### src/rtl/pulse_gen.sv
// Strobe-to-level pulse generator; registered outputs, pulse starts delay+1 cycles after an accepted trig.
// Triggers while busy are dropped, or with PULSE_RETRIG_EN a trig during the high phase reloads the width.
module pulse_gen #(
    parameter int CNT_W = 8
) (
    input  logic             clk,
    input  logic             rst_n,
    input  logic             trig,
    input  logic [CNT_W-1:0] delay,
    input  logic [CNT_W-1:0] width,
    output logic             out,
    output logic             busy,
    output logic             done,
    output logic             drop
);

    typedef enum logic [1:0] {
        S_IDLE  = 2'd0,
        S_DELAY = 2'd1,
        S_HIGH  = 2'd2
    } state_t;

    state_t           r_state;
    state_t           w_state_nxt;
    logic [CNT_W-1:0] r_cnt;
    logic [CNT_W-1:0] w_cnt_nxt;
    logic [CNT_W-1:0] r_width;
    logic [CNT_W-1:0] w_width_nxt;
    logic             w_done_nxt;
    logic             w_drop_nxt;
    logic             r_out;
    logic             r_busy;
    logic             r_done;
    logic             r_drop;

    always_ff @(posedge clk or negedge rst_n) begin
        if (!rst_n) begin
            r_state <= S_IDLE;
            r_cnt   <= '0;
            r_width <= '0;
            r_out   <= 1'b0;
            r_busy  <= 1'b0;
            r_done  <= 1'b0;
            r_drop  <= 1'b0;
        end else begin
            r_state <= w_state_nxt;
            r_cnt   <= w_cnt_nxt;
            r_width <= w_width_nxt;
            r_out   <= (w_state_nxt == S_HIGH);
            r_busy  <= (w_state_nxt != S_IDLE);
            r_done  <= w_done_nxt;
            r_drop  <= w_drop_nxt;
        end
    end

    // r_cnt holds the remaining cycles of the current phase; phase ends when it reaches 1.
    always_comb begin
        w_state_nxt = r_state;
        w_cnt_nxt   = r_cnt;
        w_width_nxt = r_width;
        w_done_nxt  = 1'b0;
        w_drop_nxt  = 1'b0;
        case (r_state)
            S_IDLE: begin
                if (trig) begin
                    w_width_nxt = width;
                    if (delay != '0) begin
                        w_state_nxt = S_DELAY;
                        w_cnt_nxt   = delay;
                    end else if (width != '0) begin
                        w_state_nxt = S_HIGH;
                        w_cnt_nxt   = width;
                    end else begin
                        w_done_nxt = 1'b1;
                    end
                end
            end
            S_DELAY: begin
                w_drop_nxt = trig;
                if (r_cnt <= CNT_W'(1)) begin
                    if (r_width != '0) begin
                        w_state_nxt = S_HIGH;
                        w_cnt_nxt   = r_width;
                    end else begin
                        w_state_nxt = S_IDLE;
                        w_cnt_nxt   = '0;
                        w_done_nxt  = 1'b1;
                    end
                end else begin
                    w_cnt_nxt = r_cnt - CNT_W'(1);
                end
            end
            S_HIGH: begin
`ifdef PULSE_RETRIG_EN
                if (trig) begin
                    // Retrigger: restart the high phase with the live width input.
                    w_width_nxt = width;
                    if (width != '0) begin
                        w_cnt_nxt = width;
                    end else begin
                        w_state_nxt = S_IDLE;
                        w_cnt_nxt   = '0;
                        w_done_nxt  = 1'b1;
                    end
                end else if (r_cnt <= CNT_W'(1)) begin
                    w_state_nxt = S_IDLE;
                    w_cnt_nxt   = '0;
                    w_done_nxt  = 1'b1;
                end else begin
                    w_cnt_nxt = r_cnt - CNT_W'(1);
                end
`else
                w_drop_nxt = trig;
                if (r_cnt <= CNT_W'(1)) begin
                    w_state_nxt = S_IDLE;
                    w_cnt_nxt   = '0;
                    w_done_nxt  = 1'b1;
                end else begin
                    w_cnt_nxt = r_cnt - CNT_W'(1);
                end
`endif
            end
            default: begin
                w_state_nxt = S_IDLE;
                w_cnt_nxt   = '0;
            end
        endcase
    end

    assign out  = r_out;
    assign busy = r_busy;
    assign done = r_done;
    assign drop = r_drop;

endmodule

### config.mk
export PLATFORM = ihp-sg13g2
export DESIGN_NAME = pulse_gen
export DESIGN_NICKNAME = d
export VERILOG_FILES = /design/src/rtl/pulse_gen.sv
export SDC_FILE = /design/constraint.sdc
export NUM_CORES = 1
export LEC_CHECK = 0
export BUFFER_PORTS_ARGS = -buffer_cell sg13g2_buf_4
export CORE_MARGIN = 20
export CORE_UTILIZATION = 35
export DETAILED_ROUTE_END_ITERATION = 7
export GPL_TIMING_DRIVEN = 0
export RECOVER_POWER = 100
export SETUP_SLACK_MARGIN = 0.1
export SLEW_MARGIN = 20
export SYNTH_ARGS = -nofsm -noshare
export SYNTH_HDL_FRONTEND = slang
export SYNTH_SLANG_ARGS = --single-unit
### constraint.sdc
create_clock -name clk -period 1.2 [get_ports clk]
set_input_delay 0.18 -clock clk [delete_from_list [all_inputs] [get_ports clk]]
set_output_delay 0.18 -clock clk [all_outputs]
set_load 0.05 [all_outputs]
# Word level (Yosys, flattened, before mapping)
# Cells that the tools add are included.
[word_totals]
ff_bits = 22
inputBits = 19
word_cells = 44
[op_classes]
n_addsub = 1
order_cmp = 1
eq_ne = 5
muxes = 22
reduce_logical = 8
[op_table]
columns = ["op", "n"]
rows = [
  ["2-to-1 mux 8 bit", 6],
  ["one-hot mux 8 bit (3 select lines)", 1],
  ["nonzero test 8 bit", 3],
  ["2-to-1 mux 2 bit", 6],
  ["less-or-equal comparator 8 x 1 -> 1 bit (second input constant)", 1],
  ["subtractor 8 x 1 -> 8 bit (second input constant)", 1],
  ["2-to-1 mux 1 bit", 7],
  ["one-hot mux 2 bit (3 select lines)", 1],
  ["== test 2 bit (second input constant)", 2],
  ["AND reduction 2 bit", 2],
  ["!= test 3 bit (second input constant)", 1],
  ["one-hot mux 1 bit (3 select lines)", 1],
  ["== test 2 x 1 -> 1 bit (second input constant)", 1],
  ["zero test 2 bit", 1],
  ["!= test 2 bit (second input constant)", 1],
  ["nonzero test 2 bit", 1],
  ["OR reduction 2 bit", 1],
]

# Longest topological paths before layout
# Gate-level depths: netlist of run 1.
[depth]
depth_word = 6
ltp_mapped = 7
depth_no_buf = 5

# Least setup slack after synthesis of run 1
# No wires, ideal clock.
[synth_timing]
path_type = "reg-to-reg"
from = "register r_cnt[1]"
to = "register r_cnt[2]"
t_arrival_ns = 1.007
t_required_ns = 1.078
path_slack_ns = 0.071
stages_incl_launch_ff = 8
path_cell_list = "dfrbpq_1 -> or4_1 -> buf_4 -> or2_1 -> buf_4 -> mux2_1 -> a221oi_1 -> o21ai_1"
[synth_via]
elab_chain_len = 3
elab_cells_between_ends = 5
cone_classes = "add/sub (1); order compare (1); mux (3)"
[synth_lines]
columns = ["item", "line_no", "source"]
rows = [
  ["start: declaration", "25", "logic [CNT_W-1:0] r_cnt;"],
  ["start signal: assignment", "47", "r_cnt <= w_cnt_nxt;"],
  ["subtractor 8 x 1 -> 8 bit / less-or-equal comparator 8 x 1 -> 1 bit (equally long branches)", "-", ""],
  ["2-to-1 mux 8 bit (on tied branches)", "114, 80", ""],
  ["one-hot mux 8 bit (3 select lines) (*)", "63", "case (r_state)"],
]
# Every way passes the cells marked *; elsewhere a longest branch is shown, timed or not.
# A chain may end at the register's enable or synchronous reset.

# Worst setup path after layout of run 1
[layout_timing]
from = "register r_cnt[4]"
to = "register r_cnt[3]"
[layout_via]
elab_chain_len = 3
elab_cells_between_ends = 4
cone_classes = "order compare (1); mux (3)"
[layout_lines]
columns = ["item", "line_no"]
rows = [
  ["less-or-equal comparator 8 x 1 -> 1 bit (*)", "80, 114"],
  ["2-to-1 mux 8 bit (on tied branches)", "114, 80"],
  ["one-hot mux 8 bit (3 select lines) (*)", "63"],
]
# Marked as above.

==> results of run 1 <==
-- cell type report --
class	count	area, sq um	area share [%]
Multi-Input combinational cell	119	1330	39.8
Buffer	8	187	5.57
Timing Repair Buffer	55	644	19.2
Sequential cell	21	1040	31.0
Clock inverter	3	16.3	0.487
Clock buffer	5	72.6	2.16
Inverter	11	59.9	1.79
-- worst paths after layout --
kind / startpoint / endpoint / slack (ps) / cells past startpoint
min in group asynchronous: rst_n / r_cnt[7]$_DFFE_PN0P_ / 490 / 2
max: r_cnt[4]$_DFFE_PN0P_ / r_cnt[3]$_DFFE_PN0P_ / -40 / 7
max reg2reg: r_cnt[4]$_DFFE_PN0P_ / r_cnt[3]$_DFFE_PN0P_ / -40 / 7
min: trig / drop$_DFF_PN0_ / 170 / 2
min reg2reg: r_width[2]$_DFFE_PN0P_ / r_width[2]$_DFFE_PN0P_ / 320 / 2
max in group asynchronous: rst_n / r_cnt[0]$_DFFE_PN0P_ / 400 / 3
-- through the flow --
stage	instance area (sq um)	setup TNS [ps]	setup slack (ps)	hold slack, ps	util (%)
after floorplan	2530	0	88.1	267	-
after global placement	2850	-125	-37.8	300	42.5
after detailed placement	2900	-1720	-223	301	43.2
after CTS	3100	-50.0	-29.9	152	46.3
after global routing	3350	-627	-121	160	50.0
final	3350	-125	-40.4	169	50.0
-- flip-flops by register name, summed over array words and instances (netlist names) --
register,cells
busy,1
done,1
drop,1
out,1
r_cnt,8
r_state,1
r_width,8
-- power by group --
part / switching (uW) / internal (uW)
logic: 787 / 814
registers: 155 / 1400
clock network: 161 / 161
total: 1100 / 2370
-- synthesized netlist by cell type, types with 2 or more instances --
cell,number
o21ai_1,23
dfrbpq_1,21
nor2_1,13
inv_1,11
mux2_1,10
nand2_1,10
a21oi_1,8
nor4_1,7
a221oi_1,6
nand4_1,6
a21o_1,5
nand3_1,4
nor3_1,4
a22oi_1,3
and2_1,3
buf_4,3
buf_8,3
nor2b_1,3
nand2b_1,2
nor4_2,2
or2_1,2
or3_1,2
-- layer usage --
| metal | global-route usage [%] | vias up | wire length [um] |
|---|---|---|---|
| Metal5 | 0 | - | 0 |
| Metal4 | 0.420 | 0 | 388 |
| Metal3 | 8.85 | 71 | 2750 |
| Metal2 | 11.7 | 648 | 3030 |
| Metal1 | - | 723 | - |
-- worst max-delay path, delay by kind of cell (launching register included) --
family	cells	cell delay, ps
simple gates	2	340
compound gates	2	290
flops	1	190
buf+inv	2	190
mux	1	120
-- cell families after synthesis --
family,count (synthesis)
multiplexers,10
XOR/XNOR,1
AO/OA/AOI/OAI,46
AND/OR/NAND/NOR,62
flip-flops,21
buffers and inverters,19
-- timing repair --
action / CTS / global route
gates resized for setup: 11 / 22
endpoints found under the setup margin: 16 / 17
setup buffers: 11 / 15
pin swaps: 11 / 15
gates cloned: 0 / 0
==> metrics.md, run 1 <==
| Metric | Value |
|---|---|
| Drt pass-1 iters | `4` |
| Die width | `125 um` |
| Critical Path RT | `1270 ps` |
| Most frequent cells in the layout | `buf_1, buf_4, o21ai_1` |
| First-pass GRT wire length | `9050 um` |
| Compound-Gate Fraction of Synth Area | `19.0%` |
| Overall Power | `3470 uW` |
| Fmax | `806 MHz` |
| Fin cells | `222` |
| Max_cap viols | `0` |
| Period minus WS final | `1240 ps` |
| Clock sinks | `21` |
| Avg Inst Size Synth | `15.9 sq um` |
| Synthesized Nets | `178` |
| Critical-path cell list | `or4_1 -> buf_8 -> or2_1 -> buf_8 -> mux2_1 -> a221oi_1 -> o21ai_1` |
| Iter 0 DRT Violations | `145` |
| Top cell by count, worst path | `buf_8` |
| Finish-stage setup viols | `5` |
| Slew margin rel. | `87.4%` |
| Cell taking the most area after synthesis | `dfrbpq_1` |
| Commonest non-fill, non-tap cell in the layout | `buf_1` |
| Max-slew violations | `0` |
| Pins over their fanout limit | `0` |
| Wire per inst | `27.8 um` |
| CTS Hold Bufs | `0` |
| Vias in the first global route | `1452` |
| Unique masters post-synth | `30` |
| Gpl congestion | `0.532` |
| Total Routing Usage GR | `5.15%` |
| Worst slew pin tran | `315 ps` |
| Full die area | `15600 sq um` |
| Simple-Gate Fraction of Synth Area | `23.5%` |
| Placed cells | `188` |
| Share of the synthesized area in the top cell type | `40.8%` |
| Synthesis Warnings | `1` |
| Post-route setup slack | `-40.4 ps` |
| TritonCTS Buffers | `5` |
| Antenna diodes | `0` |
| Synth top area cells | `dfrbpq_1, o21ai_1, mux2_1` |
| Lkg Pwr | `0.233 uW` |
| Port bufs | `22` |
| Pin count of the biggest net entering global routing | `9` |
| Crit. End Element | `register` |
| Violated checks | `setup timing` |
| N_taps | `0` |
| Sequential fraction of the synthesis area | `40.8%` |
| I/O pin cnt | `23` |
| Nets@finish | `240` |
| Arrival time at the worst endpoint | `1310 ps` |
| Synth Instances | `159` |
| Final period util | `103%` |
| DR vias | `1442` |
| Clock Path Buffers | `2` |
| Starting Density | `37.6%` |
| Slowest Stage Delay on Critical Path | `230 ps` |
| Clock slew at reported path FFs | `40 ps` |
| Worst min path class | `in2reg` |
| Die height | `125 um` |
| Area of the mapped netlist | `2520 sq um` |
| Top_reg_cell synth | `dfrbpq_1` |
| Share of cells above drive strength 1 | `26.6%` |
| Hpwl dp | `4380 um` |
| CP startpoint kind | `register` |
| Site row count | `21` |
| Overflow after GRT | `0` |
| Root Buffer | `buf_4` |
| Clk_skew | `4.57 ps` |
| WS Path Type | `reg2reg` |
| CTS H-tree lvls | `2` |
| DR vias/cell | `6.50` |
| Xor/xnor share of the synthesized area | `0.575%` |
| Fill count | `395` |
| Seq cells post-synth | `21` |
| RSZ-0062 raised after global routing | `yes` |
| Routed WL | `6170 um` |
| Clock latency on the worst-skew pair | `190 ps` |
| Max FO, Critical Path | `5` |
| Final Hold Fails | `0` |
| Slowest CP cell | `or4_1` |
| Core area | `6710 sq um` |
| Multiplexer share of the synthesized area | `7.19%` |
| Main combinational cell family by area after synthesis | `simple AND/OR/NAND/NOR gates` |
| Power Dens Cells | `1040 nW/um^2` |
| Post-route ant nets | `0` |
| P&R area growth vs syn | `32.9%` |
| Worst VDD drop | `12.1 mV` |
| CTS tree | `built` |
| # DRC | `0` |
| Antenna violations before repair | `0` |
| Status | `finished with violations` |
No activity file was read; power rests on OpenSTA's default activity.
==> inputs of run 2 (changes only) <==
Settings changed: CORE_ASPECT_RATIO from default to 1.25, TNS_END_PERCENT from default to 5.
==> run 2 against run 1 <==
- clock skew shrank 1.5 ps
- register-to-register slack is essentially flat
- core utilization shrank 4.8 points
- the flow still finishes with violations (setup timing)
- non-clock buffer count shrank 18
- largest cell class unchanged
- highest routed layer is now Metal5
- setup slack gained 15 ps
==> metrics.md, run 2 (same netlist as run 1, synthesis figures left out) <==
| Metric | Value |
|---|---|
| # DRC | `0` |
| Biggest regs | `r_cnt: 8 flops, r_width: 8 flops` |
| Clock Path Buffers | `2` |
| Die height | `135 um` |
| Antenna violations before repair | `0` |
| Antenna diodes | `0` |
| Core area | `6840 sq um` |
| Drt pass-1 iters | `4` |
| DR vias/cell | `6.70` |
| Total Routing Usage GR | `5.01%` |
| Nets@finish | `222` |
| I/O pin cnt | `23` |
| Gpl congestion | `0.521` |
| RSZ-0062 raised after global routing | `yes` |
| WS Path Type | `reg2reg` |
| Pre-CTS WS | `-264 ps` |
| Starting Density | `36.9%` |
| DR vias | `1366` |
| First-pass GRT wire length | `8540 um` |
| Power Dens Cells | `1050 nW/um^2` |
| Port bufs | `22` |
| Critical-path cell list | `or4_1 -> buf_8 -> or2_1 -> buf_4 -> mux2_1 -> a221oi_1 -> o21ai_1` |
| Pin count of the biggest net entering global routing | `9` |
| Routed WL | `5510 um` |
| Most frequent cells in the layout | `buf_4, o21ai_1, dfrbpq_1, buf_1, inv_1` |
| Final instance area | `3090 sq um` |
| CP startpoint kind | `register` |
| Post-route ant nets | `0` |
| Clock slew at reported path FFs | `40 ps` |
| Worst min path class | `in2reg` |
| Overflow after GRT | `0` |
| Wire per inst | `27.0 um` |
| Overall Power | `3230 uW` |
| Crit. End Element | `register` |
| Iter 0 DRT Violations | `117` |
| Worst slew pin tran | `495 ps` |
| TritonCTS Buffers | `5` |
| Commonest non-fill, non-tap cell in the layout | `buf_4` |
| Arrival time at the worst endpoint | `1290 ps` |
| WP buf/inv | `2` |
| Status | `finished with violations` |
| Violated checks | `setup timing` |
| CTS tree | `built` |
| Fmax | `816 MHz` |
| Top delay family on crit path | `simple AND/OR/NAND/NOR gates` |
| Clock latency on the worst-skew pair | `190 ps` |
| Final period util | `102%` |
| Slew margin rel. | `80.3%` |
| Pins over their fanout limit | `0` |
| Vias in the first global route | `1332` |
| Slowest Stage Delay on Critical Path | `230 ps` |
| Max_cap viols | `0` |
| Critical Path RT | `1270 ps` |
| Fin util | `45.2%` |
| Hpwl dp | `4460 um` |
| N_taps | `0` |
| Period minus WS final | `1230 ps` |
| Root Buffer | `buf_4` |
| P&R area growth vs syn | `22.4%` |
| Setup TNS | `-31.4 ps` |
| DP Area | `2900 sq um` |
| Slowest CP cell | `or4_1` |
| Worst VDD drop | `7.25 mV` |
| Finish-stage setup viols | `3` |
| Max-slew violations | `0` |
| Die width | `116 um` |
| Clock sinks | `21` |
| Site row count | `24` |
| CTS H-tree lvls | `2` |
| Share of cells above drive strength 1 | `23.5%` |
| Post-route setup slack | `-25.8 ps` |
| Max FO, Critical Path | `6` |
| Full die area | `15600 sq um` |
| Clk_skew | `3.03 ps` |
| Final Hold Fails | `0` |
| Lkg Pwr | `0.252 uW` |
## run 2: cell types whose count changed in the layout (fill, tap and decap cells not counted), sizes merged
cell  change
buf      -18
## run 2: metrics by stage
step,instances,hold slack (ps)
after floorplan,159,267
after global placement,181,300
after CTS,201,151
after global routing,204,142
after detailed placement,188,301
final,204,158
## run 2: path summary, 6_finish.rpt
kind | from | endpoint | slack [ps] | cells past startpoint
setup / recovery | r_cnt[2]$_DFFE_PN0P_ | r_cnt[3]$_DFFE_PN0P_ | -30 | 7
hold / removal | trig | drop$_DFF_PN0_ | 160 | 2
setup reg to reg | r_cnt[2]$_DFFE_PN0P_ | r_cnt[3]$_DFFE_PN0P_ | -30 | 7
hold reg to reg | r_width[2]$_DFFE_PN0P_ | r_width[2]$_DFFE_PN0P_ | 320 | 2
max in group asynchronous | rst_n | r_cnt[5]$_DFFE_PN0P_ | 430 | 3
min in group asynchronous | rst_n | r_cnt[1]$_DFFE_PN0P_ | 470 | 2
## run 2: what timing repair did
action	in CTS	in global routing
setup endpoints to repair	16	17
pin swaps	2	13
hold buffers	0	0
setup buffers	5	3
gates resized for setup	9	8
## run 2: power breakdown
| group | internal, uW | switching, uW |
|---|---|---|
| combinational | 670 | 682 |
| clock | 161 | 163 |
| sequential | 1390 | 160 |
## run 2: final cells by class
cell class / instances / area, sq um
timing repair buffer: 37 / 441
fill: 425 / 3750
sequential: 21 / 1040
inverter: 11 / 59.9
clock inverter: 3 / 16.3
multi-input combinational: 119 / 1280
clock buffer: 5 / 72.6
buffer: 8 / 178
## run 2: routing by layer
metal	global-route usage (%)	wire, um	part of all wire, %	vias up
Metal1	-	-	-	692
Metal2	14.5	3040	55	603
Metal3	6.67	2110	38	69
Metal4	0.157	351	6.4	2
Metal5	0	10	0.18	-
==> inputs of run 3 (changes only) <==
Clock period 1.2 ns to 1.3 ns, I/O delays scaled along.
==> run 3 against run 2 <==
- the flow now finishes without violations
- maximum frequency fell by 1.4%
- total power down 8.2%
- die area is the same
- worst hold slack better by 13 ps
- clock power shrank 8.0%
- cell count increased by 2.9%
- non-clock buffer count is 6 higher
- sequential power down 8%
- routed wire length rose by 2.4%
- core utilization fell by 0.29 points
- count of clock-buffer cells in the layout stayed put
- global-route usage grew 0.11 points
- critical path type unchanged
- largest cell class unchanged
- highest routed layer is now Metal4
==> metrics.md, run 3 (same netlist as run 1, synthesis figures left out) <==
| Metric | Value |
|---|---|
| Core area | `6840 sq um` |
| DR vias | `1423` |
| Vias in the first global route | `1350` |
| Clock Path Buffers | `2` |
| Fmax | `804 MHz` |
| RSZ-0062 raised after global routing | `yes` |
| Final Hold Fails | `0` |
| Total Routing Usage GR | `5.12%` |
| WS Path Type | `reg2reg` |
| Final instance area | `3070 sq um` |
| Crit path launch | `r_cnt[2]$_DFFE_PN0P_` |
| CTS Hold Bufs | `0` |
| I/O pin cnt | `23` |
| Slowest Stage Delay on Critical Path | `220 ps` |
| Clock sinks | `21` |
| Fill count | `442` |
| Worst slew pin tran | `444 ps` |
| Clock slew at reported path FFs | `40 ps` |
| Overall Power | `2970 uW` |
| Starting Density | `36.9%` |
| Pin count of the biggest net entering global routing | `9` |
| Overflow after GRT | `0` |
| Die height | `135 um` |
| CTS tree | `built` |
| Logic pwr share | `42.0%` |
| Placed cells | `188` |
| Worst Min Path Start | `trig` |
| Finish-stage setup viols | `0` |
| Most frequent cells in the layout | `buf_4, buf_1, o21ai_1` |
| Clk_skew | `1.22 ps` |
| Metal2 Use GR | `14.8%` |
| Die width | `116 um` |
| CP startpoint kind | `register` |
| Hpwl dp | `4500 um` |
| Fin cells | `210` |
| DR vias/cell | `6.78` |
| Critical-path cell list | `or4_1 -> buf_4 -> or2_1 -> buf_2 -> mux2_1 -> a221oi_1 -> o21ai_1` |
| Biggest regs | `r_cnt: 8 flops, r_width: 8 flops` |
| Critical Path RT | `1380 ps` |
| Post-route ant nets | `0` |
| Status | `completed` |
| Metal3 Use GR | `6.76%` |
| Wire per inst | `26.9 um` |
| Max FO, Critical Path | `6` |
| Metal4 usage | `0.220%` |
| TritonCTS Buffers | `5` |
| Pint | `2030 uW` |
| Final period util | `95.7%` |
| Gpl congestion | `0.509` |
| Share of cells above drive strength 1 | `21.4%` |
| Nets@finish | `228` |
| Max-slew violations | `0` |
| # DRC | `0` |
| Slowest CP cell | `dfrbpq_2` |
| DP Area | `2890 sq um` |
| Commonest non-fill, non-tap cell in the layout | `buf_4` |
| Switch Pwr | `939 uW` |
| Crit. End Element | `register` |
| Worst R2R Start | `r_cnt[2]$_DFFE_PN0P_` |
| Period minus WS final | `1240 ps` |
| Worst min path class | `in2reg` |
| First-pass GRT wire length | `8780 um` |
| Setup TNS | `0 ps` |
| Pins over their fanout limit | `0` |
| Antenna violations before repair | `0` |
| Slew margin rel. | `82.3%` |
| Seq pwr share | `47.9%` |
| Port bufs | `22` |
| Iter 0 DRT Violations | `161` |
| Most used routing layer | `Metal2` |
| Arrival time at the worst endpoint | `1320 ps` |
| CTS H-tree lvls | `2` |
| P&R area growth vs syn | `21.6%` |
| Worst VDD drop | `5.73 mV` |
| Antenna diodes | `0` |
| Full die area | `15600 sq um` |
| Site row count | `24` |
| Switching Fraction | `31.7%` |
| Drt pass-1 iters | `4` |
| Power Dens Cells | `966 nW/um^2` |
| Lkg Pwr | `0.247 uW` |
| Clock power share | `10.1%` |
| Clock latency on the worst-skew pair | `190 ps` |
| Root Buffer | `buf_4` |
| Max_cap viols | `0` |
| Routed WL | `5650 um` |
| N_taps | `0` |
## run 3: power groups by stage
stage	sequential (uW)	combinational (uW)	clock [uW]
final	1420	1250	298
after CTS	1450	1170	306
after global placement	1440	1080	0
after global routing	1440	1360	339
after detailed placement	1450	1120	0
after floorplan	1440	811	0
## run 3: metrics by stage
| step | setup WS (ps) | hold slack [ps] | utilization (%) |
|---|---|---|---|
| 2_1_floorplan | 171 | 273 | - |
| 3_3_place_gp | 37.6 | 299 | 41.6 |
| 3_5_place_dp | -173 | 306 | 42.3 |
| 4_1_cts | 72.8 | 164 | 44.3 |
| 5_1_grt | 17.2 | 152 | 44.9 |
| 6_report | 56.4 | 171 | 44.9 |
## run 3: metal layers
layer   wire, um  vias up
Metal4       535        0
Metal1         -      697
Metal3      2130       80
Metal2      2980      646
Metal5         0        -
## run 3: path summary, 6_finish.rpt
path / slack (ps) / to / cells after the start
worst max-delay path: 60 / r_cnt[3]$_DFFE_PN0P_ / 7
worst min-delay path: 170 / drop$_DFF_PN0_ / 2
worst max register to register: 60 / r_cnt[3]$_DFFE_PN0P_ / 7
worst min register to register: 310 / r_cnt[6]$_DFFE_PN0P_ / 2
max in group asynchronous: 500 / r_cnt[5]$_DFFE_PN0P_ / 3
min in group asynchronous: 490 / r_cnt[7]$_DFFE_PN0P_ / 2
## run 3: cell type report
cell class                 count  area [sq um]  share of cell area, %
inverter                      11          59.9                   1.95
multi-input combinational    119          1280                   41.8
clock buffer                   5          72.6                   2.36
timing repair buffer          43           446                   14.5
buffer                         8           152                   4.96
clock inverter                 3          16.3                  0.532
sequential                    21          1040                   33.9
## run 3: critical path: cells and delay by family (launching register included)
kind	cells	cell delay [ps]
AO/OA/AOI/OAI	2	280
buffers and inverters	2	200
flip-flops	1	220
multiplexers	1	130
AND/OR/NAND/NOR	2	300
## run 3: repair_timing
item | 4_1_cts | 5_1_grt
setup endpoints to repair | 15 | 11
gates resized for setup | 7 | 5
pin swaps | 1 | 5
setup buffers | 4 | 10
